<file path="src/rtl/calc_pkg.sv">
// Shared opcode, error-code and FSM-state definitions for the calc_sequencer slice.
// The optional sticky-error behaviour is selected by CALC_SEQ_STICKY_ERR_EN in calc_sequencer.
package calc_pkg;

    typedef logic [3:0] op_t;
    typedef logic [2:0] err_t;
    typedef logic [1:0] state_t;

    localparam op_t OP_ADD   = 4'd0;
    localparam op_t OP_SUB   = 4'd1;
    localparam op_t OP_MUL   = 4'd2;
    localparam op_t OP_DIV   = 4'd3;
    localparam op_t OP_MOD   = 4'd4;
    localparam op_t OP_LOAD  = 4'd14;
    localparam op_t OP_CLEAR = 4'd15;

    localparam err_t ERR_NONE    = 3'd0;
    localparam err_t ERR_DIV0    = 3'd1;
    localparam err_t ERR_OVF     = 3'd2;
    localparam err_t ERR_ILLEGAL = 3'd3;
    localparam err_t ERR_RANGE   = 3'd4;

    localparam state_t ST_IDLE = 2'd0;
    localparam state_t ST_EXEC = 2'd1;
    localparam state_t ST_RESP = 2'd2;

    // Arithmetic ops occupy the contiguous low codes ADD..MOD.
    function automatic logic op_is_arith(input op_t op);
        return (op <= OP_MOD);
    endfunction

    function automatic logic op_is_legal(input op_t op);
        return op_is_arith(op) || (op == OP_LOAD) || (op == OP_CLEAR);
    endfunction

endpackage

</file>
<file path="src/rtl/calc_err_encode.sv">
// Combinational error classifier: maps an opcode plus accumulator/ALU status flags
// to a 3-bit error code with priority ILLEGAL > RANGE > DIV0 > OVF.
module calc_err_encode
    import calc_pkg::*;
(
    input  logic [3:0] op,
    input  logic       acc_hi_nonzero,
    input  logic       alu_div0,
    input  logic       alu_ovf,
    output logic [2:0] err
);

    // Priority-ordered classification; DIV0 and OVF only count for the ops that can raise them.
    always_comb begin
        err = ERR_NONE;
        if (!op_is_legal(op)) begin
            err = ERR_ILLEGAL;
        end else if (op_is_arith(op) && acc_hi_nonzero) begin
            err = ERR_RANGE;
        end else if (((op == OP_DIV) || (op == OP_MOD)) && alu_div0) begin
            err = ERR_DIV0;
        end else if (((op == OP_ADD) || (op == OP_SUB)) && alu_ovf) begin
            err = ERR_OVF;
        end else begin
            err = ERR_NONE;
        end
    end

endmodule

</file>
<file path="src/rtl/calc_sequencer.sv">
// Command sequencer around an external combinational ALU with a RES_W accumulator.
// Optional feature: define CALC_SEQ_STICKY_ERR_EN to latch errors until CLEAR.
module calc_sequencer
    import calc_pkg::*;
#(
    parameter int DATA_W = 16,
    parameter int RES_W  = 32
) (
    input  logic              clk,
    input  logic              rst_n,
    input  logic              cmd_valid,
    output logic              cmd_ready,
    input  logic [3:0]        cmd_op,
    input  logic [DATA_W-1:0] cmd_data,
    output logic              res_valid,
    input  logic              res_ready,
    output logic [RES_W-1:0]  res_data,
    output logic [2:0]        res_err,
    output logic [DATA_W-1:0] alu_p,
    output logic [DATA_W-1:0] alu_q,
    output logic [3:0]        alu_op,
    input  logic [RES_W-1:0]  alu_result,
    input  logic              alu_div0,
    input  logic              alu_ovf
);

    logic [1:0]        state_q,     state_d;
    logic [RES_W-1:0]  acc_q,       acc_d;
    logic [DATA_W-1:0] alu_p_q,     alu_p_d;
    logic [DATA_W-1:0] alu_q_q,     alu_q_d;
    logic [3:0]        alu_op_q,    alu_op_d;
    logic [RES_W-1:0]  res_data_q,  res_data_d;
    logic [2:0]        res_err_q,   res_err_d;
    logic              cmd_ready_q, cmd_ready_d;
    logic              res_valid_q, res_valid_d;

    logic              cmd_fire_s;
    logic              acc_hi_nz_s;
    logic [3:0]        enc_op_s;
    logic [2:0]        enc_err_s;
    logic [2:0]        sticky_code_s;
    logic [RES_W-1:0]  load_val_s;

    assign cmd_fire_s  = cmd_valid && cmd_ready_q && (state_q == ST_IDLE);
    assign acc_hi_nz_s = |acc_q[RES_W-1:DATA_W];
    assign load_val_s  = {{(RES_W-DATA_W){1'b0}}, cmd_data};
    // In EXEC classify the issued op; in IDLE the incoming op is only checked for legality.
    assign enc_op_s    = (state_q == ST_EXEC) ? alu_op_q : cmd_op;

    calc_err_encode u_err_encode (
        .op             (enc_op_s),
        .acc_hi_nonzero (acc_hi_nz_s),
        .alu_div0       (alu_div0),
        .alu_ovf        (alu_ovf),
        .err            (enc_err_s)
    );

    // Next-state, accumulator and response computation for the IDLE/EXEC/RESP sequence.
    always_comb begin
        state_d    = state_q;
        acc_d      = acc_q;
        alu_p_d    = alu_p_q;
        alu_q_d    = alu_q_q;
        alu_op_d   = alu_op_q;
        res_data_d = res_data_q;
        res_err_d  = res_err_q;
        case (state_q)
            ST_IDLE: begin
                if (cmd_fire_s) begin
                    if ((sticky_code_s != ERR_NONE) && (cmd_op != OP_CLEAR)) begin
                        res_data_d = acc_q;
                        res_err_d  = sticky_code_s;
                        state_d    = ST_RESP;
                    end else if (op_is_arith(cmd_op)) begin
                        alu_p_d  = acc_q[DATA_W-1:0];
                        alu_q_d  = cmd_data;
                        alu_op_d = cmd_op;
                        state_d  = ST_EXEC;
                    end else if (cmd_op == OP_LOAD) begin
                        acc_d      = load_val_s;
                        res_data_d = load_val_s;
                        res_err_d  = ERR_NONE;
                        state_d    = ST_RESP;
                    end else if (cmd_op == OP_CLEAR) begin
                        acc_d      = {RES_W{1'b0}};
                        res_data_d = {RES_W{1'b0}};
                        res_err_d  = ERR_NONE;
                        state_d    = ST_RESP;
                    end else begin
                        res_data_d = acc_q;
                        res_err_d  = enc_err_s;
                        state_d    = ST_RESP;
                    end
                end else begin
                    state_d = ST_IDLE;
                end
            end
            ST_EXEC: begin
                // Any error discards the ALU result and reports the untouched accumulator.
                if (enc_err_s != ERR_NONE) begin
                    res_data_d = acc_q;
                    res_err_d  = enc_err_s;
                end else begin
                    acc_d      = alu_result;
                    res_data_d = alu_result;
                    res_err_d  = ERR_NONE;
                end
                state_d = ST_RESP;
            end
            ST_RESP: begin
                if (res_ready) begin
                    state_d = ST_IDLE;
                end else begin
                    state_d = ST_RESP;
                end
            end
            default: begin
                state_d = ST_IDLE;
            end
        endcase
        cmd_ready_d = (state_d == ST_IDLE);
        res_valid_d = (state_d == ST_RESP);
    end

    // State and datapath registers with synchronous active-low reset.
    always_ff @(posedge clk) begin
        if (!rst_n) begin
            state_q     <= ST_IDLE;
            acc_q       <= {RES_W{1'b0}};
            alu_p_q     <= {DATA_W{1'b0}};
            alu_q_q     <= {DATA_W{1'b0}};
            alu_op_q    <= 4'd0;
            res_data_q  <= {RES_W{1'b0}};
            res_err_q   <= ERR_NONE;
            cmd_ready_q <= 1'b1;
            res_valid_q <= 1'b0;
        end else begin
            state_q     <= state_d;
            acc_q       <= acc_d;
            alu_p_q     <= alu_p_d;
            alu_q_q     <= alu_q_d;
            alu_op_q    <= alu_op_d;
            res_data_q  <= res_data_d;
            res_err_q   <= res_err_d;
            cmd_ready_q <= cmd_ready_d;
            res_valid_q <= res_valid_d;
        end
    end

`ifdef CALC_SEQ_STICKY_ERR_EN
    logic [2:0] sticky_q, sticky_d;
    logic       clear_fire_s;
    logic       resp_enter_s;

    assign clear_fire_s = cmd_fire_s && (cmd_op == OP_CLEAR);
    assign resp_enter_s = (state_q != ST_RESP) && (state_d == ST_RESP);

    // Latch the first reported error code; only CLEAR releases it.
    always_comb begin
        sticky_d = sticky_q;
        if (clear_fire_s) begin
            sticky_d = ERR_NONE;
        end else if (resp_enter_s && (res_err_d != ERR_NONE)) begin
            sticky_d = res_err_d;
        end else begin
            sticky_d = sticky_q;
        end
    end

    // Sticky error register.
    always_ff @(posedge clk) begin
        if (!rst_n) begin
            sticky_q <= ERR_NONE;
        end else begin
            sticky_q <= sticky_d;
        end
    end

    assign sticky_code_s = sticky_q;
`else
    assign sticky_code_s = ERR_NONE;
`endif

    assign cmd_ready = cmd_ready_q;
    assign res_valid = res_valid_q;
    assign res_data  = res_data_q;
    assign res_err   = res_err_q;
    assign alu_p     = alu_p_q;
    assign alu_q     = alu_q_q;
    assign alu_op    = alu_op_q;

endmodule

</file>
<file path="config.mk">
export PLATFORM = ihp-sg13g2
export DESIGN_NAME = calc_sequencer
export DESIGN_NICKNAME = d
export VERILOG_FILES = /design/src/rtl/calc_pkg.sv /design/src/rtl/calc_err_encode.sv /design/src/rtl/calc_sequencer.sv
export SDC_FILE = /design/constraint.sdc
export NUM_CORES = 1
export LEC_CHECK = 0
export ABC_AREA = 1
export BUFFER_PORTS_ARGS = -buffer_cell sg13g2_buf_1
export CAP_MARGIN = 0
export CORE_MARGIN = 20
export CORE_UTILIZATION = 53
export CTS_BUF_LIST = sg13g2_buf_16
export DETAILED_ROUTE_END_ITERATION = 16
export PLACE_DENSITY = 0.91
export SYNTH_ARGS = -nofsm -noshare
export SYNTH_HDL_FRONTEND = slang
export SYNTH_SLANG_ARGS = --single-unit
export TNS_END_PERCENT = 100
</file>
<file path="constraint.sdc">
create_clock -name clk -period 2.4 [get_ports clk]
set_input_delay 0.24 -clock clk [delete_from_list [all_inputs] [get_ports clk]]
set_output_delay 0.24 -clock clk [all_outputs]
set_load 0.03 [all_outputs]
</file>
---- After elaboration in Yosys (flattened, before gate mapping) ----
Cells that the tools add are included.
Widths: inputs -> output; s select.
storage, ports and cells
  register bits after elaboration ......... 75
  output and inout bits ................... 73
  word-level logic and storage cells ...... 63
  bits of input ports ..................... 58
operators by class
  order comparisons ....................... 2
  reductions and logical operators ........ 18
  mux-type cells .......................... 21
  equal/unequal tests ..................... 14
operators by type and width
  operator            count
  $mux 32             5
  $pmux 32 s2         1
  $mux 3              8
  $eq 4x4->1 const B  4
  $reduce_or 16->1    1
  $le 4x3->1 const B  2
  $mux 2              4
  $ne 2x2->1 const B  3
  $pmux 2 s3          1
  $pmux 3 s2          1
  $reduce_and 3->1    2
  $logic_and 1x1->1   5
  $ne 5x2->1 const B  1
  $reduce_and 5->1    1
  $eq 2x2->1 const B  2
  $eq 4x1->1 const B  1
  $eq 4x2->1 const B  1
  $eq 4x3->1 const B  1
  $logic_not 2->1     2
  $logic_not 4->1     1
  $logic_or 1x1->1    4
  $mux 4              1
  $reduce_bool 3->1   1
  $eq 2x1->1 const B  1
  $reduce_bool 2->1   1

---- Logic depth before layout (Yosys ltp) ----
Gate-level depths: netlist of the first run.
  depth in word-level cells ............... 14
  mapped depth ............................ 16
  gate-level depth less buffers ........... 15

---- Hierarchy ----
Synthesis of the first run repeated with hierarchy kept, for this count alone.
unflattened totals
  cells, all modules ...................... 442
  area, all modules ....................... 7235.2 um2
modules (own cells, without submodules)
  module           cells each  seq. area each (um2)  instances  area each (um2)
  calc_sequencer   421         3625.2                1          7077.4
  calc_err_encode  21          0.0                   1          157.9

---- Worst setup path after synthesis of the first run ----
OpenSTA, ideal clock, no wires.
  path kind ............................... register -> register
  from .................................... register state_q[1]
  to ...................................... register res_data_q[8] (netlist: res_data[8])
  stages on the path, launching flop included .. 16
  period minus slack after synthesis ...... 1.350 ns
  data arrival time ....................... 1.231 ns
  setup time .............................. 0.119 ns
  buffers on the path ..................... 2
  required time ........................... 2.281 ns
  setup slack ............................. 1.050 ns
  cell sequence ........................... dfrbpq_1 > nor2_2 > buf_8 > nand2_2 > nand2_1 > nor2_1 > nand2_1 > a21oi_1 > nor2_1 > nand2_1 > nand2_2 > nand2_2 > inv_4 > buf_8 > nor2_1 > nor2_1
on the way
  cells in the longest elaborated chain, start to end .. 12
  elaborated cells between the ends (all ways) .. 30
  classes of those cells .................. 1 x order compare; 10 x eq/ne; 6 x mux; 13 x reduce/logical
ends and longest elaborated chain
  item                                           RTL line                                    source
  from (decl)                                    calc_sequencer.sv:27                        logic [1:0] state_q, state_d;
  from (signal assigned)                         calc_sequencer.sv:138                       state_q <= state_d;
  $eq 2x1->1                                     calc_sequencer.sv:48, calc_sequencer.sv:67
  $mux 4                                         calc_sequencer.sv:48                        assign enc_op_s = (state_q == ST_EXEC) ? alu_op_q : cmd_op;
  $eq 4x1->1 or $logic_not 4->1 (tied branches)  calc_err_encode.sv:22                       end else if (((op == OP_ADD) || (op == OP_SUB)) && alu_ovf) begin
  $logic_or 1x1->1                               calc_err_encode.sv:22
  $logic_and 1x1->1                              calc_err_encode.sv:22
  $mux 2                                         calc_err_encode.sv:22
  $mux 3                                         calc_err_encode.sv:20                       end else if (((op == OP_DIV) || (op == OP_MOD)) && alu_div0) begin
  $mux 3                                         calc_err_encode.sv:18                       end else if (op_is_arith(op) && acc_hi_nonzero) begin
  $mux 3                                         calc_err_encode.sv:16                       if (!op_is_legal(op)) begin
  $reduce_bool 3->1                              calc_sequencer.sv:100                       if (enc_err_s != ERR_NONE) begin
  $ne 2x2->1 (no source line)                    --
  $reduce_and 5->1 (no source line)              --
  to (signal assigned)                           calc_sequencer.sv:133                       res_data_q <= {RES_W{1'b0}};
  to (signal assigned)                           calc_sequencer.sv:143                       res_data_q <= res_data_d;
  to (decl)                                      calc_sequencer.sv:32                        logic [RES_W-1:0] res_data_q, res_data_d;
Several ways; a longest one is shown, not always the timed one.
A chain may end at the register's enable or synchronous reset.

---- Worst setup path after layout of the first run ----
  from .................................... register state_q[0]
  to ...................................... register res_data_q[11] (netlist: res_data[11])
Same word-level chain as after synthesis.

==> out/metrics.csv, run 1 <==
stage;metric;value;unit
drt;routed_via_density;5.203;
setup_path;critPathArrivalTime;1.97;ns
floorplan;boundaryPins;131;
drt;drt_pre_antenna_iters;4;
synthesis;synth_comb_area_leader;simple AND/OR/NAND/NOR gates;
clock_network;cts_sinks;74;
grt;groute.layer.metal3.usage;14.67;%
setup_path;cp_data_required_time;2.49;ns
clock_network;cts_resized;0;
outcome;status;finished with violations;
grt;grt_max_degree;17;
setup_path;regToRegSetupSlack;0.51;ns
timing;holdWs;0.2541;ns
flow_run;maxCapViolCount;0;
final_layout;nFillCells;567;
timing;setup_tns;0;ns
floorplan;initial_core_util;55.23;%
synthesis;synth_top_area_share;52.86;%
drt;vias;3621;
final_layout;finish.utilization;73.51;%
synthesis;yosysMostFrequentCell;nand2_1;
synthesis;syn_area;0.006858;mm2
placement;gp_congestion;0.5907;
timing;setup_viol;0;
hold_path;hold_depth;3;
floorplan;die_area;0.02364;mm2
final_layout;layout-drive-gt1-share;7.759;%
grt;use_metal4;0.1355;%
pwr;power;3.758;mW
setup_path;end_kind;flip-flop;
synthesis;postSynthCellCount;460;
setup_path;crit_chain;inv_1 > nor2_2 > buf_1 > nand2_1 > nand2_1 > nand3_1 > nor2b_1 > nor2b_2 > nand2_1 > nand2_2 > nand2_2 > inv_4 > buf_1 > buf_1 > nor2_1 > nor2_1;
pwr;max-vdd-ir-drop;0.005247;V
hold_path;holdPathEnd;alu_q[8];
final_layout;syn_to_final_growth;33.10;%
timing;hold_viol_final;0;
synthesis;yosysWarnings;1;
timing;max_clock_freq;0.5304;GHz
drt;wl_per_cell;22.71;um
synthesis;ys_ff_latch;74;
pwr;power_frac_seq;49.5;%
synthesis;synth-simple-area-share;25.56;%
drt;drcViolationCount;0;
clock_network;hold_buffers;0;
grt;use_metal2;23.64;%
grt;top_usage_layer;Metal2;
setup_path;max_stage_delay;0.25;ns
final_layout;stdcell_count;696;
synthesis;yosys-top-cells-area;dfrbpq_1 53%, nand2_1 8.0%, nor2_1 5.7%, a21oi_1 5.6%, nand3_1 5.0%;
hold_path;worstHoldStart;cmd_data[8];
timing;drv_slew;0;
pwr;p_switching;0.7749;mW
synthesis;synth_compound_gate_area_share;13.11;%
grt;grt_usage;9.341;%
final_layout;antenna-diode-count;0;
synthesis;synth_xor_area_share;0;%
floorplan;placementRows;29;
clock_network;cts_buffer_depth;2;
grt;antenna_found_initial;0;
clock_network;post-cts-setup-buffers;0;
placement;place_area;0.008324;mm2
setup_path;cp_max_fo;8;
grt;overflow;0;
setup_path;r2r_start;state_q[0];
placement;dp_cells;673;
pwr;intPower;2.983;mW
timing;worstMarginPinSlew;0.3300;ns
floorplan;chipWidth;153.8;um
floorplan;fp.coreArea;0.01242;mm2
placement;post-place-ws;0.5113;ns
setup_path;worstSetupPathType;reg -> reg;
placement;port-buffer-count;130;
timing;drv_fanout;1;
drt;drt_iter0_drc;233;
synthesis;synth.distinct_cells;25;
final_layout;register_area;0.003625;mm2
placement;dp_hpwl;13160;um
pwr;power_density;411.7;mW/mm2
clock_network;cts_root_buf;buf_16;
hold_path;hold_class;in -> reg;
clock_network;h-tree-depth;4;
final_layout;final_area;0.009128;mm2
timing;fin_crit_sh;78.56;%
grt;first_global_vias;3652;
pwr;p_sw_share;20.62;%
outcome;violations;fanout limit;
clock_network;numCtsBuffers;17;
setup_path;r2r-end;res_data[11];
floorplan;nWellTaps;0;
setup_path;start_kind;flip-flop;
grt;grt_pass1_wl;24960;um
pwr;power_leakage;263.8;nW
synthesis;synthMuxAreaShare;0;%
setup_path;reg2regPathDepth;16;
timing;setup_ws;0.5145;ns
synthesis;synth_top_cells_by_count;76 x nand2_1, 74 x dfrbpq_1, 54 x nor2_1;
synthesis;ys_seq_area_share;52.86;%
clock_network;clkSlewWorstSetupHoldPaths;0.02;ns
final_layout;multi_input_area;0.002653;mm2
pwr;pwr-share-clk;38.3;%
synthesis;yosys_most_used_dff;dfrbpq_1;
pwr;pwr-share-comb;12.2;%
synthesis;synth_top_cell_by_area;dfrbpq_1;
timing;fin_crit;1.886;ns
final_layout;nNetsFinal;750;
setup_path;cpMaxStageDelayCell;dfrbpq_1;
clock_network;clock_latency;0.21;ns
timing;max_slew_margin;86.84;%
synthesis;syn_area_per_cell;14.91;um2
clock_network;cts_tree;done;
timing;rsz0062_at_grt;no;
drt;drt-total-wl;15810;um
floorplan;die_h;153.8;um
timing;skew;0.008272;ns
drt;ant_nets;0;
==> cells by family after synthesis <==
kind of cell           after synthesis
and+or+nand+nor                    211
AOI/OAI and AO/OA                   96
buffers and inverters               78
DFF                                 74
other                                1
==> metal layers <==
layer,wire length (um),vias to the layer above
Metal1,-,1934
Metal2,8042,1593
Metal3,7184,92
Metal4,575,2
Metal5,4,-
==> power groups by stage <==
stage,registers (mW),clock network [mW],logic (mW)
5_1_grt,1.87,1.51,0.507
2_1_floorplan,1.96,0,0.226
3_3_place_gp,1.87,0,0.444
3_5_place_dp,1.87,0,0.456
6_report,1.86,1.44,0.457
4_1_cts,1.86,1.46,0.459
==> critical path: cells and delay by family, from the launching register on <==
family | cells | cell delay (ns)
buffers and inverters | 5 | 0.65
AND/OR/NAND/NOR | 11 | 0.86
flip-flops | 1 | 0.25
==> placed cells by master (no fill, tap or decap) <==
cell,n
inv_2,1
nand2_2,6
nand2b_1,2
tiehi,74
nor3_1,1
nor2b_1,4
buf_2,1
inv_4,2
nor3_2,1
nor2b_2,1
nor2_1,54
inv_1,51
nand2_1,76
dfrbpq_1,74
buf_1,169
o21ai_1,38
a21oi_1,42
a22oi_1,16
nor4_1,1
nor2_2,25
and3_1,1
buf_16,17
nand3_1,38
nand4_1,1
==> flip-flops by register name, summed over array words and instances, names as in the netlist <==
signal     flops
alu_p         16
alu_op         4
alu_q         16
res_data      32
cmd_ready      1
res_err        3
state_q        2
==> worst max-delay path by stage <==
stage / endpoint / slack [ns] / cells past startpoint / from
3_5_place_dp: res_data[6] / 0.51 / 16 / state_q[0]
2_1_floorplan: res_data[8] / 1.05 / 15 / state_q[1]
4_1_cts: res_data[11] / 0.52 / 16 / state_q[0]
6_report: res_data[11] / 0.51 / 16 / state_q[0]
3_3_place_gp: res_data[9] / 0.59 / 16 / state_q[0]
5_1_grt: res_data[11] / 0.28 / 18 / state_q[0]
==> layout make-up <==
class                      count  area share (%)
clock buffer                  17           8.448
tie                           74           5.884
clock inverter                 6          0.3578
inverter                      48           3.001
timing repair buffer         170           13.54
multi-input combinational    307           29.06
sequential                    74           39.71
Power figures use the tool's default switching activity.
==> run 2, diff against run 1 <==
--- a/config.mk
+++ b/config.mk
@@ -9,10 +9,10 @@
 export BUFFER_PORTS_ARGS = -buffer_cell sg13g2_buf_1
 export CAP_MARGIN = 0
 export CORE_MARGIN = 20
-export CORE_UTILIZATION = 53
+export CORE_UTILIZATION = 52
 export CTS_BUF_LIST = sg13g2_buf_16
 export DETAILED_ROUTE_END_ITERATION = 16
-export PLACE_DENSITY = 0.91
+export PLACE_DENSITY = 0.9
 export SYNTH_ARGS = -nofsm -noshare
 export SYNTH_HDL_FRONTEND = slang
 export SYNTH_SLANG_ARGS = --single-unit
==> constraint.sdc (replaced) <==
create_clock -name clk -period 1.9 [get_ports clk]
set_input_delay 0.19 -clock clk [delete_from_list [all_inputs] [get_ports clk]]
set_output_delay 0.19 -clock clk [all_outputs]
set_load 0.03 [all_outputs]
==> out/metrics.csv, run 2 (synthesized netlist as in run 1, its figures left out) <==
stage;metric;value;unit;change
hold_path;hold_class;in -> reg;;
grt;first_global_vias;3697;;+1.2%
floorplan;die_area;0.02398;mm2;+1.4%
clock_network;cts_root_buf;buf_16;;
timing;setup_viol;0;;unchanged
setup_path;reg2regPathDepth;16;;unchanged
drt;drt_iter0_drc;268;;+15%
placement;post-place-ws;0.2077;ns;-0.3036 ns
clock_network;cts_sinks;74;;unchanged
timing;fin_crit;1.715;ns;-0.1700 ns
drt;wl_per_cell;23.93;um;+5.4%
setup_path;r2r-end;res_data[18];;
setup_path;worstSetupPathType;reg -> reg;;
setup_path;end_kind;flip-flop;;
timing;max_clock_freq;0.5829;GHz;+9.9%
clock_network;numCtsBuffers;17;;unchanged
clock_network;post-cts-setup-buffers;0;;unchanged
floorplan;die_h;154.8;um;+0.71%
setup_path;cp_max_fo;8;;unchanged
timing;fin_crit_sh;90.29;%;+12 points
clock_network;hold_buffers;0;;unchanged
final_layout;syn_to_final_growth;33.86;%;
final_layout;final_cell_mix;173 x buf_1, 76 x nand2_1, 74 x dfrbpq_1, 74 x tiehi, 54 x nor2_1;;
clock_network;clock_latency;0.21;ns;about the same
timing;max_slew_margin;91.67;%;+4.8 points
timing;drv_slew;0;;unchanged
drt;drt-total-wl;16800;um;+6.3%
placement;gp_congestion;0.6151;;+4.1%
setup_path;crit_family;simple AND/OR/NAND/NOR gates;;
timing;setup_tns;0;ns;unchanged
drt;ant_nets;0;;unchanged
pwr;max-vdd-ir-drop;0.007041;V;+34%
clock_network;cts_buffer_depth;2;;unchanged
final_layout;antenna-diode-count;0;;unchanged
floorplan;initial_core_util;54.77;%;-0.46 points
timing;skew;0.004878;ns;-0.003395 ns
floorplan;boundaryPins;131;;unchanged
placement;dp_hpwl;13690;um;+4.0%
clock_network;cts_resized;0;;unchanged
setup_path;crit_buf_inv;3;;-2
final_layout;nNetsFinal;756;;+0.80%
clock_network;clkSlewWorstSetupHoldPaths;0.02;ns;about the same
setup_path;regToRegSetupSlack;0.18;ns;-0.33 ns
timing;drv_fanout;1;;unchanged
hold_path;worstHoldStart;cmd_data[7];;
grt;antenna_found_initial;0;;unchanged
drt;drt_pre_antenna_iters;4;;unchanged
floorplan;chipWidth;154.8;um;+0.71%
floorplan;fp.coreArea;0.01252;mm2;+0.85%
setup_path;critPathArrivalTime;1.80;ns;-0.17 ns
floorplan;nWellTaps;0;;unchanged
clock_network;h-tree-depth;4;;unchanged
setup_path;crit_chain;inv_1 > nor2_2 > nand2_1 > nand2_1 > nor2_2 > nand2_2 > nand2_1 > nor2b_1 > nor2b_2 > nand2_1 > nand2_2 > buf_1 > buf_1 > nand3_1 > nand2_1 > nor2_1;;
setup_path;cpMaxStageDelayCell;dfrbpq_1;;
grt;grt_usage;9.780;%;+0.44 points
grt;overflow;0;;unchanged
drt;drcViolationCount;0;;unchanged
final_layout;layout-drive-gt1-share;7.977;%;+0.22 points
pwr;power_leakage;264.0;nW;about the same
final_layout;finish.utilization;73.31;%;-0.20 points
grt;grt_pass1_wl;25690;um;+2.9%
setup_path;max_stage_delay;0.26;ns;about the same
timing;rsz0062_at_grt;no;;
timing;worstMarginPinSlew;0.2088;ns;-0.1212 ns
final_layout;final_common_cell;buf_1;;
outcome;status;finished with violations;;
setup_path;r2r_start;state_q[0];;
hold_path;hold_depth;3;;unchanged
setup_path;cp_data_required_time;1.98;ns;-0.51 ns
grt;grt_max_degree;17;;unchanged
setup_path;start_kind;flip-flop;;
pwr;power_density;519.0;mW/mm2;+26%
placement;port-buffer-count;130;;unchanged
timing;hold_viol_final;0;;unchanged
floorplan;placementRows;29;;unchanged
drt;vias;3672;;+1.4%
final_layout;largest_reg_flops;32;;unchanged
drt;routed_via_density;5.231;;+0.54%
timing;setup_ws;0.1845;ns;-0.3300 ns
setup_path;cp_common_cell;nand2_1;;
clock_network;cts_tree;done;;
outcome;violations;fanout limit;;
flow_run;maxCapViolCount;0;;unchanged
hold_path;holdPathEnd;alu_q[7];;
run 2: cell count changes in the layout (fill, tap and decap cells not counted):
| cell | change |
|---|---|
| buf_2 | +1 |
| buf_4 | +1 |
| buf_1 | +4 |
run 2: tightest hold or removal path, cell delays in order:
cell and delay [ns]:
buf_1 0.06, o21ai_1 0.09, a21oi_1 0.03
run 2: layer usage:
metal / GRT usage (%) / up-vias / routed length (um)
Metal3: 14.57 / 121 / 7212
Metal5: 0 / - / 0
Metal2: 25.69 / 1595 / 8892
Metal1: - / 1956 / -
Metal4: 0.2498 / 0 / 697
run 2: area by class of cell:
cell class | instances | area, um2
fill | 589 | 3342
clock buffer | 17 | 771.1
timing repair buffer | 176 | 1288
multi-input combinational | 307 | 2653
clock inverter | 6 | 32.66
sequential | 74 | 3625
tie | 74 | 537.1
inverter | 48 | 274.0
run 2: report_power, final:
part / internal, mW / switching (mW)
registers: 2.29 / 0.0632
logic: 0.186 / 0.406
clock network: 1.30 / 0.525
total: 3.77 / 0.994
run 2: worst max path at each step:
stage / from / end / slack, ns / cells past startpoint
after floorplan: state_q[1] / res_data[8] / 0.55 / 15
after global placement: state_q[0] / res_data[13] / 0.37 / 14
after detailed placement: state_q[0] / res_data[18] / 0.21 / 16
after CTS: state_q[0] / res_data[18] / 0.18 / 16
after global routing: state_q[0] / res_data[12] / 0.02 / 15
final: state_q[0] / res_data[18] / 0.18 / 16
run 2: metrics by stage:
step	instance area, um2	total power [mW]	std cells	hold WS (ns)
final	9181	4.765	702	0.1955
after detailed placement	8377	2.952	679	0.2764
after CTS	9181	4.782	702	0.1798
after floorplan	7388	2.759	533	0.3290
after global routing	9181	4.926	702	0.1957
after global placement	8377	2.926	679	0.2727
==> run 3, diff against run 2 <==
--- a/config.mk
+++ b/config.mk
@@ -9,11 +9,12 @@
 export BUFFER_PORTS_ARGS = -buffer_cell sg13g2_buf_1
 export CAP_MARGIN = 0
 export CORE_MARGIN = 20
-export CORE_UTILIZATION = 52
+export CORE_UTILIZATION = 53
 export CTS_BUF_LIST = sg13g2_buf_16
 export DETAILED_ROUTE_END_ITERATION = 16
 export PLACE_DENSITY = 0.9
 export SYNTH_ARGS = -nofsm -noshare
 export SYNTH_HDL_FRONTEND = slang
+export SYNTH_HIERARCHICAL = 1
 export SYNTH_SLANG_ARGS = --single-unit
 export TNS_END_PERCENT = 100
==> out/metrics.csv, run 3 <==
stage;metric;value;unit;change
floorplan;die_area;0.02460;mm2;+2.6%
setup_path;cp_max_fo;7;;-1
clock_network;h-tree-depth;4;;unchanged
timing;setup_viol;10;;+10
final_layout;syn_to_final_growth;37.01;%;
placement;place_area;0.008675;mm2;+3.6%
timing;max_clock_freq;0.5128;GHz;-12%
timing;max_slew_margin;88.95;%;-2.7 points
clock_network;clkSlewWorstSetupHoldPaths;0.02;ns;about the same
synthesis;ys_seq_area_share;50.10;%;-2.8 points
setup_path;start_kind;flip-flop;;
final_layout;final_area;0.009914;mm2;+8.0%
final_layout;stdcell_count;702;;unchanged
drt;drt_iter0_drc;206;;-23%
synthesis;synth-simple-area-share;23.07;%;-2.5 points
floorplan;initial_core_util;54.71;%;-0.062 points
synthesis;synth_top_area_share;50.10;%;-2.8 points
synthesis;yosys-top-cells-area;dfrbpq_1 50%, nand2_2 8.9%, a21oi_1 5.1%, o21ai_1 5.1%, inv_1 4.6%;;
synthesis;synth_comb_area_leader;simple AND/OR/NAND/NOR gates;;
placement;post-place-ws;0.02033;ns;-0.1873 ns
timing;worstMarginPinSlew;0.2771;ns;+0.06833 ns
timing;fin_crit_sh;102.6;%;+12 points
pwr;power_density;498.1;mW/mm2;-4.0%
final_layout;layout-drive-gt1-share;25.07;%;+17 points
pwr;max-vdd-ir-drop;0.003722;V;-47%
synthesis;synth_xor_area_share;0;%;unchanged
hold_path;hold_class;in -> reg;;
timing;setup_ws;-0.05000;ns;-0.2345 ns
pwr;power_leakage;289.1;nW;+9.5%
timing;drv_fanout;1;;unchanged
grt;overflow;0;;unchanged
floorplan;fp.coreArea;0.01323;mm2;+5.6%
placement;dp_cells;663;;-2.4%
synthesis;postSynthCellCount;442;;-3.9%
floorplan;die_h;156.8;um;+1.3%
drt;wl_metal4;732;um;+5.0%
placement;gp_congestion;0.5646;;-8.2%
setup_path;end_kind;flip-flop;;
clock_network;clock_latency;0.21;ns;about the same
synthesis;synth_top_cell_by_area;dfrbpq_1;;
outcome;violations;fanout limit, setup timing;;
final_layout;antenna-diode-count;0;;unchanged
synthesis;yosys_most_used_dff;dfrbpq_1;;
outcome;status;finished with violations;;
final_layout;finish.utilization;74.95;%;+1.6 points
drt;wl_per_cell;23.97;um;+0.17%
clock_network;cts_root_buf;buf_16;;
floorplan;nWellTaps;0;;unchanged
clock_network;numCtsBuffers;17;;unchanged
drt;dr_wl_metal3;6560;um;-9.0%
synthesis;synthMuxAreaShare;0;%;unchanged
synthesis;syn_area;0.007236;mm2;+5.5%
grt;grt_usage;8.996;%;-0.78 points
setup_path;cp_data_required_time;1.99;ns;about the same
final_layout;nNetsFinal;756;;unchanged
timing;rsz0062_at_grt;yes;;
drt;drt-total-wl;16830;um;+0.17%
final_layout;final_common_cell;buf_1;;
timing;drv_slew;0;;unchanged
setup_path;worstSetupPathType;reg -> reg;;
flow_run;maxCapViolCount;0;;unchanged
drt;routedLengthmetal2;9527;um;+7.1%
clock_network;cts_sinks;74;;unchanged
drt;vias;3650;;-0.60%
timing;holdWs;0.1524;ns;-0.04314 ns
clock_network;cts_buffer_depth;2;;unchanged
drt;drt_pre_antenna_iters;4;;unchanged
timing;hold_viol_final;0;;unchanged
synthesis;yosysMostFrequentCell;dfrbpq_1;;
drt;routed_via_density;5.199;;-0.60%
final_layout;final_cell_mix;169 x buf_1, 74 x tiehi, 73 x dfrbpq_1;;
drt;ant_nets;0;;unchanged
timing;skew;0.01135;ns;+0.006471 ns
grt;grt_pass1_wl;24450;um;-4.8%
synthesis;ys_ff_latch;74;;unchanged
floorplan;chipWidth;156.8;um;+1.3%
clock_network;cts_tree;done;;
placement;dp_hpwl;13020;um;-4.9%
grt;first_global_vias;3614;;-2.2%
synthesis;synth_top_cells_by_count;74 x dfrbpq_1, 61 x inv_1, 59 x nand2_2;;
drt;drcViolationCount;0;;unchanged
synthesis;synth_compound_gate_area_share;15.69;%;+2.6 points
synthesis;syn_area_per_cell;16.37;um2;+9.8%
placement;port-buffer-count;130;;unchanged
timing;fin_crit;1.950;ns;+0.2345 ns
grt;grt_max_degree;17;;unchanged
synthesis;synth.distinct_cells;27;;+8.0%
floorplan;placementRows;30;;+3.4%
grt;antenna_found_initial;0;;unchanged
floorplan;boundaryPins;131;;unchanged
timing;setup_tns;-0.1340;ns;-0.1340 ns
drt;highest_layer;Metal5;;
setup_path;critPathArrivalTime;2.04;ns;+0.24 ns
synthesis;yosysWarnings;4;;+3
final_layout;largest_reg_flops;32;;unchanged
pwr;power;4.939;mW;+3.6%
-- run 3: changes by cell type after synthesis, moves of 15 or more --
cell | previous run | this run
nand2_2 | 6 | 59
inv_1 | 45 | 61
nor2_1 | 54 | 8
nor2b_2 | 1 | 17
a21oi_2 | 0 | 15
nand3_1 | 38 | 9
nand2_1 | 76 | 26
-- run 3: kinds of logic after synthesis --
family,count (synthesis)
buf+inv,90
flops,74
other cells,1
simple gates,164
compound gates,113
-- run 3: power breakdown --
group / internal (mW) / switching (mW) / total, mW
Combinational: 0.303 / 0.482 / 0.785
Sequential: 2.28 / 0.0500 / 2.33
Clock: 1.30 / 0.521 / 1.82
Total: 3.88 / 1.05 / 4.94
-- run 3: layout make-up --
cell class	instances	area, um2
Sequential cell	74	3627
Fill cell	571	3313
Inverter	64	362.9
Clock buffer	17	771.1
Timing Repair Buffer	190	1727
Multi-Input combinational cell	277	2856
Tie cell	74	537.1
Clock inverter	6	32.66
-- run 3: repair_timing --
action,4_1_cts,5_1_grt
pin swaps,2,14
gates resized for setup,3,33
setup buffers,5,12
endpoints found under the setup margin,22,32
endpoints found under the hold margin,0,0
hold buffers,0,0
-- run 3: critical path, cell delays in order (launching register included) --
cell      delay (ns)
dfrbpq_1        0.20
nand2_2         0.14
o21ai_1         0.26
buf_1           0.13
nor2_1          0.03
nand2_1         0.05
a21oi_2         0.06
nand2_1         0.05
nand2_2         0.06
or2_1           0.11
o21ai_1         0.12
nand3_1         0.13
buf_4           0.13
buf_8           0.09
buf_1           0.08
nand2_1         0.05
nand2_1         0.07
nor2_1          0.06
-- run 3: path summary, 6_finish.rpt --
check | startpoint | end | slack, ns | cells after the start
setup reg to reg | state_q[0] | res_data[12] | -0.05 | 17
setup / recovery | state_q[0] | res_data[12] | -0.05 | 17
hold reg to reg | alu_q[9] | alu_q[9] | 0.28 | 2
hold / removal | cmd_data[15] | alu_q[15] | 0.15 | 3
-- run 3: per-layer routing --
layer   track usage [%]  up-vias
Metal5                0        -
Metal4                0        2
Metal3            12.82      125
Metal2            24.58     1603
Metal1                -     1920
